`src/rtl/pwm_pkg.sv`:
```
// Shared constants and types for the LED PWM fade scheduler.
package pwm_pkg;

    localparam int PWM_PERIOD = 255;
    localparam int DUTY_W     = 8;
    localparam int RATE_W     = 4;
    localparam int FRAME_HZ   = 60;

    typedef logic [DUTY_W-1:0] duty_t;

endpackage

```
`src/rtl/pwm_fade_channel.sv`:
```
// One PWM channel: target/rate registers, saturating per-frame fade step,
// period-boundary commit of the working level and the registered compare.
module pwm_fade_channel #(
    parameter int DUTY_W = pwm_pkg::DUTY_W,
    parameter int RATE_W = pwm_pkg::RATE_W
) (
    input  logic              clk,
    input  logic              reset,
    input  logic              i_pwmTick,
    input  logic              i_wrap,
    input  logic [DUTY_W-1:0] i_phaseNext,
    input  logic              i_frameTick,
    input  logic              i_wrEn,
    input  logic [DUTY_W-1:0] i_wrTarget,
    input  logic [RATE_W-1:0] i_wrRate,
    output logic              o_pwm,
    output logic              o_active
);

    localparam int EXT_W = DUTY_W + 1;

    logic [DUTY_W-1:0] r_cur;
    logic [DUTY_W-1:0] r_tgt;
    logic [RATE_W-1:0] r_rate;
    logic [DUTY_W-1:0] r_applied;

    logic [EXT_W-1:0]  w_rateExt;
    logic [EXT_W-1:0]  w_up;
    logic [EXT_W-1:0]  w_down;
    logic [DUTY_W-1:0] w_stepped;
    logic [DUTY_W-1:0] w_appliedNext;

    // One extra bit catches both overflow going up and borrow going down.
    always_comb begin
        w_rateExt = EXT_W'(r_rate);
        w_up      = {1'b0, r_cur} + w_rateExt;
        w_down    = {1'b0, r_cur} - w_rateExt;
        w_stepped = r_cur;
        if (r_cur < r_tgt) begin
            w_stepped = (w_up > {1'b0, r_tgt}) ? r_tgt : w_up[DUTY_W-1:0];
        end else if (r_cur > r_tgt) begin
            w_stepped = (w_down[DUTY_W] || (w_down[DUTY_W-1:0] < r_tgt))
                        ? r_tgt : w_down[DUTY_W-1:0];
        end
    end

    // The compare at phase 0 already sees the freshly committed level.
    assign w_appliedNext = i_wrap ? r_cur : r_applied;
    assign o_active      = (r_cur != r_tgt);

    always_ff @(posedge clk or negedge reset) begin
        if (!reset) begin
            r_cur     <= '0;
            r_tgt     <= '0;
            r_rate    <= '0;
            r_applied <= '0;
            o_pwm     <= 1'b0;
        end else begin
            if (i_wrap) begin
                r_applied <= r_cur;
            end
            if (i_pwmTick) begin
                o_pwm <= (i_phaseNext < w_appliedNext);
            end
            if (i_wrEn) begin
                r_tgt  <= i_wrTarget;
                r_rate <= i_wrRate;
                if (i_wrRate == '0) begin
                    r_cur <= i_wrTarget;
                end
            end else if (i_frameTick) begin
                r_cur <= w_stepped;
            end
        end
    end

endmodule

```
`src/rtl/pwm_fade_scheduler.sv`:
```
// LED PWM sequencer: shared phase counter, write handshake/decode,
// NUM_CH fading channels and the registered busy reduction.
module pwm_fade_scheduler #(
    parameter int NUM_CH = 4,
    parameter int DUTY_W = pwm_pkg::DUTY_W,
    parameter int RATE_W = pwm_pkg::RATE_W,
    parameter int PERIOD = pwm_pkg::PWM_PERIOD
) (
    input  logic                    clk,
    input  logic                    reset,
    input  logic                    pwm_tick,
    input  logic                    frame_tick,
    input  logic                    wr_valid,
    output logic                    wr_ready,
    input  logic [$clog2(NUM_CH):0] wr_ch,
    input  logic [DUTY_W-1:0]       wr_target,
    input  logic [RATE_W-1:0]       wr_rate,
    output logic [NUM_CH-1:0]       pwm_out,
    output logic                    period_start,
    output logic                    busy
);

    // The channel index carries one spare bit so out-of-range writes are
    // representable and can be swallowed without aliasing onto a channel.
    localparam int CH_W = $clog2(NUM_CH) + 1;

    logic [DUTY_W-1:0] r_phase;
    logic              r_readyEn;
    logic [DUTY_W-1:0] w_phaseNext;
    logic              w_wrap;
    logic              w_xfer;
    logic [NUM_CH-1:0] w_active;

    assign w_wrap      = pwm_tick && (r_phase == DUTY_W'(PERIOD - 1));
    assign w_phaseNext = !pwm_tick ? r_phase :
                         w_wrap    ? '0      : r_phase + 1'b1;

    // Writes are refused on frame_tick cycles so a write never races a fade step.
    assign wr_ready = r_readyEn && !frame_tick;
    assign w_xfer   = wr_valid && wr_ready;

    always_ff @(posedge clk or negedge reset) begin
        if (!reset) begin
            r_phase      <= '0;
            r_readyEn    <= 1'b0;
            period_start <= 1'b0;
            busy         <= 1'b0;
        end else begin
            r_phase      <= w_phaseNext;
            r_readyEn    <= 1'b1;
            period_start <= w_wrap;
            busy         <= |w_active;
        end
    end

    for (genvar i = 0; i < NUM_CH; i++) begin : g_ch
        pwm_fade_channel #(
            .DUTY_W(DUTY_W),
            .RATE_W(RATE_W)
        ) u_ch (
            .clk        (clk),
            .reset      (reset),
            .i_pwmTick  (pwm_tick),
            .i_wrap     (w_wrap),
            .i_phaseNext(w_phaseNext),
            .i_frameTick(frame_tick),
            .i_wrEn     (w_xfer && (wr_ch == CH_W'(i))),
            .i_wrTarget (wr_target),
            .i_wrRate   (wr_rate),
            .o_pwm      (pwm_out[i]),
            .o_active   (w_active[i])
        );
    end

endmodule
```
`config.mk`:
```
export PLATFORM = ihp-sg13g2
export DESIGN_NAME = pwm_fade_scheduler
export DESIGN_NICKNAME = d
export VERILOG_FILES = /design/src/rtl/pwm_pkg.sv /design/src/rtl/pwm_fade_channel.sv /design/src/rtl/pwm_fade_scheduler.sv
export SDC_FILE = /design/constraint.sdc
export NUM_CORES = 1
export LEC_CHECK = 0
export BUFFER_PORTS_ARGS = -buffer_cell sg13g2_buf_2
export CAP_MARGIN = 20
export CORE_MARGIN = 20
export CORE_UTILIZATION = 30
export CTS_CLUSTER_DIAMETER = 40
export DETAILED_ROUTE_END_ITERATION = 8
export GPL_ROUTABILITY_DRIVEN = 0
export PLACE_DENSITY = 0.52
export SYNTH_ARGS = -nofsm -noshare
export SYNTH_HDL_FRONTEND = slang
export SYNTH_HIERARCHICAL = 1
export SYNTH_SLANG_ARGS = --single-unit
```
`constraint.sdc`:
```
create_clock -name clk -period 4.19 [get_ports clk]
set_clock_uncertainty 0.15 [all_clocks]
set_input_delay 0.2095 -clock clk [delete_from_list [all_inputs] [get_ports clk]]
set_output_delay 0.2095 -clock clk [all_outputs]
set_load 0.01 [all_outputs]
```
==> flow_summary.ini, run 1 <==
[outcome]
status = finished with violations
violations = fanout limit

[global_route]
grt-ovfl-total = 0
track_usage_pct = 7.143
grt_most_used_layer = Metal2
grt_max_degree = 17
grtUsagemetal3_pct = 11.25
grtUsagemetal4_pct = 0.02393
first_global_vias = 11180
grtUsagemetal2_pct = 17.99
antenna_found_initial = 0
grt_pass1_wl_um = 75930

[layout]
layout-drive-gt1-share_pct = 6.150
fin_nets = 1712
final_cells = 1691
diodes = 0
utilization_pct = 33.27
syn2layout_area_growth_pct = 9.529
layout_common_cells = o21ai_1 (195), nand2_1 (179), dfrbpq_1 (127)
final_common_cell = o21ai_1

[timing]
setup_viol = 0
hold_viol_final = 0
finalSetupTns_ns = 0
whs_ns = 0.02129
slew_violations = 0
max_freq_mhz = 373.7
period_needed_ns = 2.676
rsz0062_at_grt = no
worstMarginPinSlew_ns = 0.5583
max_slew_margin_pct = 77.74
fin_crit_sh_pct = 63.86
fanout_violations = 1

[place]
dp.cells = 1628
port_buffers = 26
dp_hpwl_um = 38890

[synthesis]
ys.warnings.count = 7
synthesis.area_um2 = 20240
netlist_instances = 1572
yosys.cell_types.count = 36
synth_area_leaders = dfrbpq_1 (31%), o21ai_1 (8.7%), nand2_1 (6.4%)
ys_seq_area_share_pct = 30.74
synth_seq_cells = 127
avgSynthCellArea_um2 = 12.88
synth_top_area_share_pct = 30.74
yosysTopAreaCell = dfrbpq_1
synth_top_flop_cell = dfrbpq_1
syn_nets = 1592

[floorplanning]
initial_core_util_pct = 30.38
io_pins = 27
dieWidth_um = 299.7
rows = 68
taps = 0
coreArea_um2 = 66620
die_y_um = 299.7
dieArea_um2 = 89840

[routing]
drtIter0Drc = 663
postRouteAntennaNets = 0
drc_errors = 0
viasPerCell = 6.870
vias = 11620
wl_per_cell_um = 29.54
wirelength_um = 49950
first_pass_iters = 4

[critical_path]
required_ns = 4.29
cp-start-kind = flip-flop
critPathArrivalTime_ns = 2.77
crit_path_end_kind = flip-flop
cp_max_fo = 8
crit_type = reg -> reg

[cts]
clock-sinks = 127
cts_buffers = 49
cts_buffer_depth = 3
clock_latency_ns = 0.37
root_buffer = buf_8
clk_pin_slew_worst_paths_ns = 0.02
cts_tree = done
htree_levels = 5
cts_resized = 0

[job]
drv_cap = 0

[worst_hold_path]
hold_class = in -> reg

[power_and_ir_drop]
cellPowerDensity_nw_per_um2 = 339.2
vdd_drop_max_mv = 5.506
power.leakage_uw = 2.868
[power by group]
part | switching, µW | internal, µW
clock | 477 | 1130
combinational | 2150 | 1430
sequential | 297 | 2030
[cell families after synthesis]
logic type | after synthesis | synth area share, %
muxes | 57 | 5.110
DFF | 127 | 30.74
and+or+nand+nor | 642 | 27.98
AOI/OAI and AO/OA | 475 | 24.14
buffers and inverters | 209 | 7.612
xor gates and xnor gates | 61 | 4.375
other | 1 | 0.03586
[cell usage after synthesis (48+ instances only)]
cell type and instances:
inv_1 123, a21oi_1 122, a221oi_1 48, nand3_1 53, buf_1 58, dfrbpq_1 127
nand2_1 179, mux2_1 57, o21ai_1 195, a22oi_1 49, nor2b_1 82, nor2_1 113
a21o_1 57
[worst max-delay path, stage by stage (launching register included)]
cell and delay [ns]:
dfrbpq_1 0.23, nand4_1 0.37, nor3_1 0.39, buf_1 0.21, buf_1 0.23, buf_1 0.24
nor2b_1 0.07, a21oi_1 0.13, o21ai_1 0.08, o21ai_1 0.12, a221oi_1 0.06, or3_1 0.16
o21ai_1 0.04, nand2_1 0.06
[what timing repair did]
item                                   4_1_cts  5_1_grt
setup buffers                                0        0
hold buffers                                13        0
endpoints found under the hold margin       40        0
[worst paths after layout]
check / cells past startpoint / from / slack (ns) / to
worst max-delay path: 13 / r_phase[1] / 1.51 / g_ch[0].u_ch/o_pwm
worst min-delay path: 4 / wr_ch[0] / 0.02 / g_ch[0].u_ch/r_tgt[7]
worst max register to register: 13 / r_phase[1] / 1.51 / g_ch[0].u_ch/o_pwm
worst min register to register: 1 / g_ch[2].u_ch/r_applied[0] / 0.17 / g_ch[2].u_ch/r_applied[0]
max in group asynchronous: 5 / reset / 2.69 / g_ch[1].u_ch/r_cur[1]
min in group asynchronous: 2 / reset / 0.34 / g_ch[3].u_ch/r_cur[7]
[sequential cells by signal (all words and copies together), names as in the netlist]
name / flops
g_ch.u_ch/r_cur: 32
g_ch.u_ch/r_applied: 32
g_ch.u_ch/r_rate: 16
period_start: 1
g_ch.u_ch/o_pwm: 4
busy: 1
r_phase: 8
g_ch.u_ch/r_tgt: 32
r_readyEn: 1
[layer usage]
metal   routed length [µm]  vias to the layer above  part of all wire (%)
Metal5                  41                        -                 0.082
Metal4                1911                       10                   3.8
Metal3               21720                      312                    43
Metal2               26280                     5474                    53
Metal1                   -                     5821                     -
[stage by stage]
step,cell area (µm²),power (µW),setup WS [ns]
final,22170,7521,1.514
after global routing,22170,7968,1.243
after CTS,22170,7478,1.513
after detailed placement,20450,5843,1.475
after global placement,20450,5847,1.522
after floorplan,20240,5039,1.885
[cell type report]
cell class	count	area, µm²
Clock buffer	49	1504
Clock inverter	1	5.443
Sequential cell	127	6222
Tie cell	1	7.258
Fill cell	4484	44460
Inverter	127	698.5
Multi-Input combinational cell	1235	12470
Timing Repair Buffer	151	1261
No activity file was read; power rests on OpenSTA's default activity.
==> inputs of run 2 (changes only) <==
--- a/config.mk
+++ b/config.mk
@@ -12,7 +12,7 @@
 export CTS_CLUSTER_DIAMETER = 40
 export DETAILED_ROUTE_END_ITERATION = 8
 export GPL_ROUTABILITY_DRIVEN = 0
-export PLACE_DENSITY = 0.52
+export PLACE_DENSITY = 0.54
 export SYNTH_ARGS = -nofsm -noshare
 export SYNTH_HDL_FRONTEND = slang
 export SYNTH_HIERARCHICAL = 1
==> constraint.sdc (replaced) <==
create_clock -name clk -period 2.3 [get_ports clk]
set_clock_uncertainty 0.15 [all_clocks]
set_input_delay 0.115 -clock clk [delete_from_list [all_inputs] [get_ports clk]]
set_output_delay 0.115 -clock clk [all_outputs]
set_load 0.01 [all_outputs]
==> run 2 against run 1 <==
Net effect: worst setup slack worse by 1.4 ns; the flow still finishes with violations (fanout limit); critical path type unchanged; non-clock buffer count rose by 131; utilization is 1.7 points higher; first-iteration DRC count grew 13%.
==> flow_summary.ini, run 2 (synthesis results as in run 1) <==
[routing]
drtIter0Drc = 752
first_pass_iters = 5
vias = 12180
wl_per_cell_um = 27.91
postRouteAntennaNets = 0
viasPerCell = 6.682
wirelength_um = 50860
drc_errors = 0

[critical_path]
cp_max_fo = 5
crit_buf_inv = 6
reg2reg_slack_ns = 0.11
crit_path_top_delay_cell = dfrbpq_1
critPathArrivalTime_ns = 2.28
r2r.worst_path.cells = 16
cp-start-kind = flip-flop
worstReg2RegEnd = g_ch[1].u_ch/r_cur[3]
crit_family = buffers and inverters
path_cells = buf_1, nand3_1, nand4_1, buf_4, nand3_1, buf_1, o21ai_1, buf_1, nor2_1, nor2_1, o21ai_1, a22oi_1, buf_2, buf_1, a22oi_1, a22oi_1
path_common_cell = buf_1
required_ns = 2.39
cp.depth = 16
crit_path_start = g_ch[1].u_ch/r_cur[0]
endpoint = g_ch[1].u_ch/r_cur[3]
crit_type = reg -> reg
crit_path_end_kind = flip-flop
slowest_delay_ns = 0.21
worst_r2r_startpoint = g_ch[1].u_ch/r_cur[0]

[place]
dp_slack_ns = -0.003348
dp.cells = 1700
port_buffers = 26
dp_hpwl_um = 39010

[floorplanning]
initial_core_util_pct = 30.38
dieWidth_um = 299.7
io_pins = 27
rows = 68
coreArea_um2 = 66620
die_y_um = 299.7
taps = 0
dieArea_um2 = 89840

[cts]
clk_pin_slew_worst_paths_ns = 0.02
clock-sinks = 127
cts_buffer_depth = 3
htree_levels = 5
cts_tree = done
clock_latency_ns = 0.37
root_buffer = buf_8
cts_buffers = 49

[timing]
fin_crit_sh_pct = 95.38
worstMarginPinSlew_ns = 0.4040
setup_viol = 0
max_freq_mhz = 455.8
fanout_violations = 1
finalSetupTns_ns = 0
slew_violations = 0
period_needed_ns = 2.194
setup_slack_ns = 0.1063
whs_ns = 0.04000
hold_viol_final = 0
max_slew_margin_pct = 83.89

[power_and_ir_drop]
cellPowerDensity_nw_per_um2 = 614.2
vdd_drop_max_mv = 13.24
power.leakage_uw = 2.809

[global_route]
grt_pass1_wl_um = 77780
antenna_found_initial = 0
first_global_vias = 11720
grt-ovfl-total = 0
grt_max_degree = 17
track_usage_pct = 7.315

[outcome]
violations = fanout limit
status = finished with violations

[layout]
final_cells = 1822
layout-drive-gt1-share_pct = 7.629
utilization_pct = 34.98
syn2layout_area_growth_pct = 15.13
layout_common_cells = buf_1 (212), o21ai_1 (195), nand2_1 (175)
final_common_cell = buf_1
top_regs = g_ch.u_ch/r_applied: 32 flops, g_ch.u_ch/r_cur: 32 flops, g_ch.u_ch/r_tgt: 32 flops
fin_nets = 1843
diodes = 0

[worst_hold_path]
hold_class = in -> reg
hp-start = frame_tick

[job]
drv_cap = 0
[run 2: changes by cell type in the layout (fill, tap and decap cells not counted)]
cell	before	now
buf_1	112	212
buf_2	26	45
buf_4	0	5
buf_8	33	35
dfrbpq_1	127	124
dfrbpq_2	0	3
dlygate4sd3_1	13	18
nand2_1	179	175
nand2_2	0	4
nor3_1	47	45
nor3_2	4	6
[run 2: worst reg2reg max path: cells and delay by family, from the launching register on]
kind	cells	stage delay, ns
AOI/OAI and AO/OA	5	0.53
and+or+nand+nor	5	0.49
buffers and inverters	6	0.68
DFF	1	0.21
[run 2: how the worst min path moves through the flow]
stage | end | cells past startpoint | slack (ns)
6_report | g_ch[3].u_ch/r_tgt[6] | 5 | 0.04
5_1_grt | g_ch[3].u_ch/r_tgt[6] | 5 | 0.05
4_1_cts | g_ch[3].u_ch/r_tgt[6] | 5 | 0.01
3_5_place_dp | g_ch[2].u_ch/r_applied[0] | 1 | 0.17
3_3_place_gp | g_ch[0].u_ch/r_applied[0] | 1 | 0.16
2_1_floorplan | busy | 0 | 0.06
[run 2: final cells by class]
| type | instances | area, µm² |
|---|---|---|
| clock buffers | 49 | 1504 |
| clock inverters | 1 | 5.443 |
| fillers | 4450 | 43320 |
| inverters | 127 | 698.5 |
| multi-input cells | 1235 | 12500 |
| flip-flops and latches | 127 | 6227 |
| tie cells | 1 | 7.258 |
| repair buffers | 282 | 2361 |
[run 2: metrics by stage]
stage / power [µW] / instance area (µm²)
final: 14310 / 23300
after detailed placement: 10880 / 21030
after global routing: 15230 / 23300
after CTS: 13870 / 22830
after global placement: 10840 / 21030
after floorplan: 9180 / 20250
[run 2: per-layer routing]
metal	share of wire, %	global-route usage (%)	wire, µm
Metal5	0.12	0	61
Metal4	5.1	0.09571	2603
Metal3	43	11.53	22060
Metal2	51	18.34	26130
[run 2: where the power goes]
part,internal (µW),switching [µW]
combinational,3060,4130
clock,2060,861
sequential,3700,503
[run 2: timing repair]
item | CTS | global route
pin swaps | 1 | 36
resized for setup | 0 | 14
hold buffers | 18 | 0
setup endpoints to repair | 2 | 31
hold endpoints to repair | 71 | 0
setup buffers | 0 | 54
==> inputs of run 3 (changes only) <==
--- a/config.mk
+++ b/config.mk
@@ -13,6 +13,8 @@
 export DETAILED_ROUTE_END_ITERATION = 8
 export GPL_ROUTABILITY_DRIVEN = 0
 export PLACE_DENSITY = 0.54
+export RECOVER_POWER = 50
+export SKIP_CTS_REPAIR_TIMING = 1
 export SYNTH_ARGS = -nofsm -noshare
 export SYNTH_HDL_FRONTEND = slang
 export SYNTH_HIERARCHICAL = 1
==> run 3 against run 2 <==
Net effect: the flow still finishes with violations (fanout limit); flip-flop and latch count is the same; via count grew 0.39%; cell count shrank 0.11%; first-iteration DRC count grew 6.0%; fmax grew 0.14%; design area shrank 0.24%; total power shrank 0.14%; global-route usage is essentially flat; worst setup slack gained 0.0030 ns.
==> flow_summary.ini, run 3 (synthesis results as in run 1) <==
[outcome]
status = finished with violations
violations = fanout limit

[floorplanning]
taps = 0
io_pins = 27
coreArea_um2 = 66620
dieWidth_um = 299.7
die_y_um = 299.7
rows = 68
dieArea_um2 = 89840
initial_core_util_pct = 30.38

[routing]
wirelength_metal2_um = 25920
wl_metal3_um = 22130
dr_wl_metal4_um = 2883
vias = 12220
drtIter0Drc = 797
wirelength_um = 50960
first_pass_iters = 5
viasPerCell = 6.715
wl_per_cell_um = 28.00
postRouteAntennaNets = 0
drc_errors = 0

[place]
dp_slack_ns = -0.003348
dp_hpwl_um = 39010
port_buffers = 26

[worst_hold_path]
hp-start = wr_ch[2]
hold_class = in -> reg
whs_path_depth = 5
hold_end = g_ch[3].u_ch/r_tgt[6]

[critical_path]
crit_path_start = g_ch[1].u_ch/r_rate[1]
crit_type = reg -> reg
worstReg2RegEnd = g_ch[1].u_ch/r_cur[3]
worst_r2r_startpoint = g_ch[1].u_ch/r_rate[1]
reg2reg_slack_ns = 0.11
critPathArrivalTime_ns = 2.28
required_ns = 2.39
r2r.worst_path.cells = 11
crit_path_end_kind = flip-flop
cp-start-kind = flip-flop
cp_max_fo = 8

[timing]
fanout_violations = 1
max_slew_margin_pct = 83.29
setup_viol = 0
max_freq_mhz = 456.5
fin_crit_sh_pct = 95.25
setup_slack_ns = 0.1093
hold_viol_final = 0
worstMarginPinSlew_ns = 0.4190
slew_violations = 0
period_needed_ns = 2.191

[layout]
multiInputGateArea_um2 = 12500
layout-drive-gt1-share_pct = 6.978
layout_common_cells = buf_1 (223), o21ai_1 (195), nand2_1 (175)
utilization_pct = 34.89
top_regs = g_ch.u_ch/r_applied: 32 flops, g_ch.u_ch/r_cur: 32 flops, g_ch.u_ch/r_tgt: 32 flops
final_common_cell = buf_1
ff_latch_area_um2 = 6229
fill_cells = 4454
fin_nets = 1841
syn2layout_area_growth_pct = 14.85
diodes = 0

[power_and_ir_drop]
power.leakage_uw = 2.811
cellPowerDensity_nw_per_um2 = 614.8
vdd_drop_max_mv = 13.22

[cts]
cts_tree = done
cts_buffers = 49
clock-sinks = 127
cts_buffer_depth = 3
root_buffer = buf_8
clock_latency_ns = 0.37
htree_levels = 5
clk_pin_slew_worst_paths_ns = 0.03

[job]
drv_cap = 0

[global_route]
grt_max_degree = 17
grt-ovfl-total = 0
grt_pass1_wl_um = 77520
antenna_found_initial = 0
first_global_vias = 11640
track_usage_pct = 7.296
-- run 3: area by class of cell --
type,count,share of cell area (%)
sequential,127,26.80
multi-input combinational,1235,53.76
tie,1,0.03122
inverter,127,3.005
clock buffer,49,6.471
clock inverter,1,0.02342
timing repair buffer,280,9.913
-- run 3: worst max path at each step --
stage / end / slack (ns) / depth (start not counted)
after CTS: g_ch[1].u_ch/r_cur[1] / -0.01 / 12
after floorplan: g_ch[0].u_ch/o_pwm / 0.24 / 13
after detailed placement: g_ch[1].u_ch/r_cur[5] / -0.003 / 12
after global placement: g_ch[1].u_ch/r_cur[5] / -0.02 / 12
final: g_ch[1].u_ch/r_cur[3] / 0.11 / 11
after global routing: g_ch[1].u_ch/r_cur[3] / -0.02 / 12
-- run 3: power by group --
group | internal (µW) | switching (µW) | total (µW)
Sequential | 3700 | 502 | 4200
Combinational | 3040 | 4120 | 7170
Clock | 2060 | 865 | 2930
Total | 8800 | 5490 | 14300
-- run 3: metrics by stage --
| step | hold WS (ns) | total power (µW) | cell area (µm²) | std cells | setup TNS, ns |
|---|---|---|---|---|---|
| final | 0.007617 | 14290 | 23250 | 1820 | 0 |
| after global routing | 0.0001159 | 15210 | 23250 | 1820 | -0.1355 |
| after CTS | -0.1622 | 13850 | 22540 | 1750 | -0.02428 |
| after detailed placement | 0.1651 | 10880 | 21030 | 1700 | -0.003348 |
| after global placement | 0.1636 | 10840 | 21030 | 1700 | -0.03396 |
| after floorplan | 0.06057 | 9180 | 20250 | 1572 | 0 |
-- run 3: routing by layer --
| metal | GRT usage [%] | part of all wire, % | vias up |
|---|---|---|---|
| Metal2 | 18.30 | 51 | 5634 |
| Metal5 | 0 | 0.059 | - |
| Metal1 | - | - | 6111 |
| Metal4 | 0.09571 | 5.7 | 6 |
| Metal3 | 11.49 | 43 | 471 |
-- run 3: worst max-delay path, stage by stage, from the launching register on --
cell and delay, ns:
dfrbpq_1 0.27, inv_2 0.10, nor2_1 0.12, a221oi_1 0.14
nor4_2 0.32, a21oi_1 0.14, nor3_1 0.24, inv_1 0.07
a22oi_1 0.23, buf_1 0.13, a22oi_1 0.06, a22oi_1 0.09
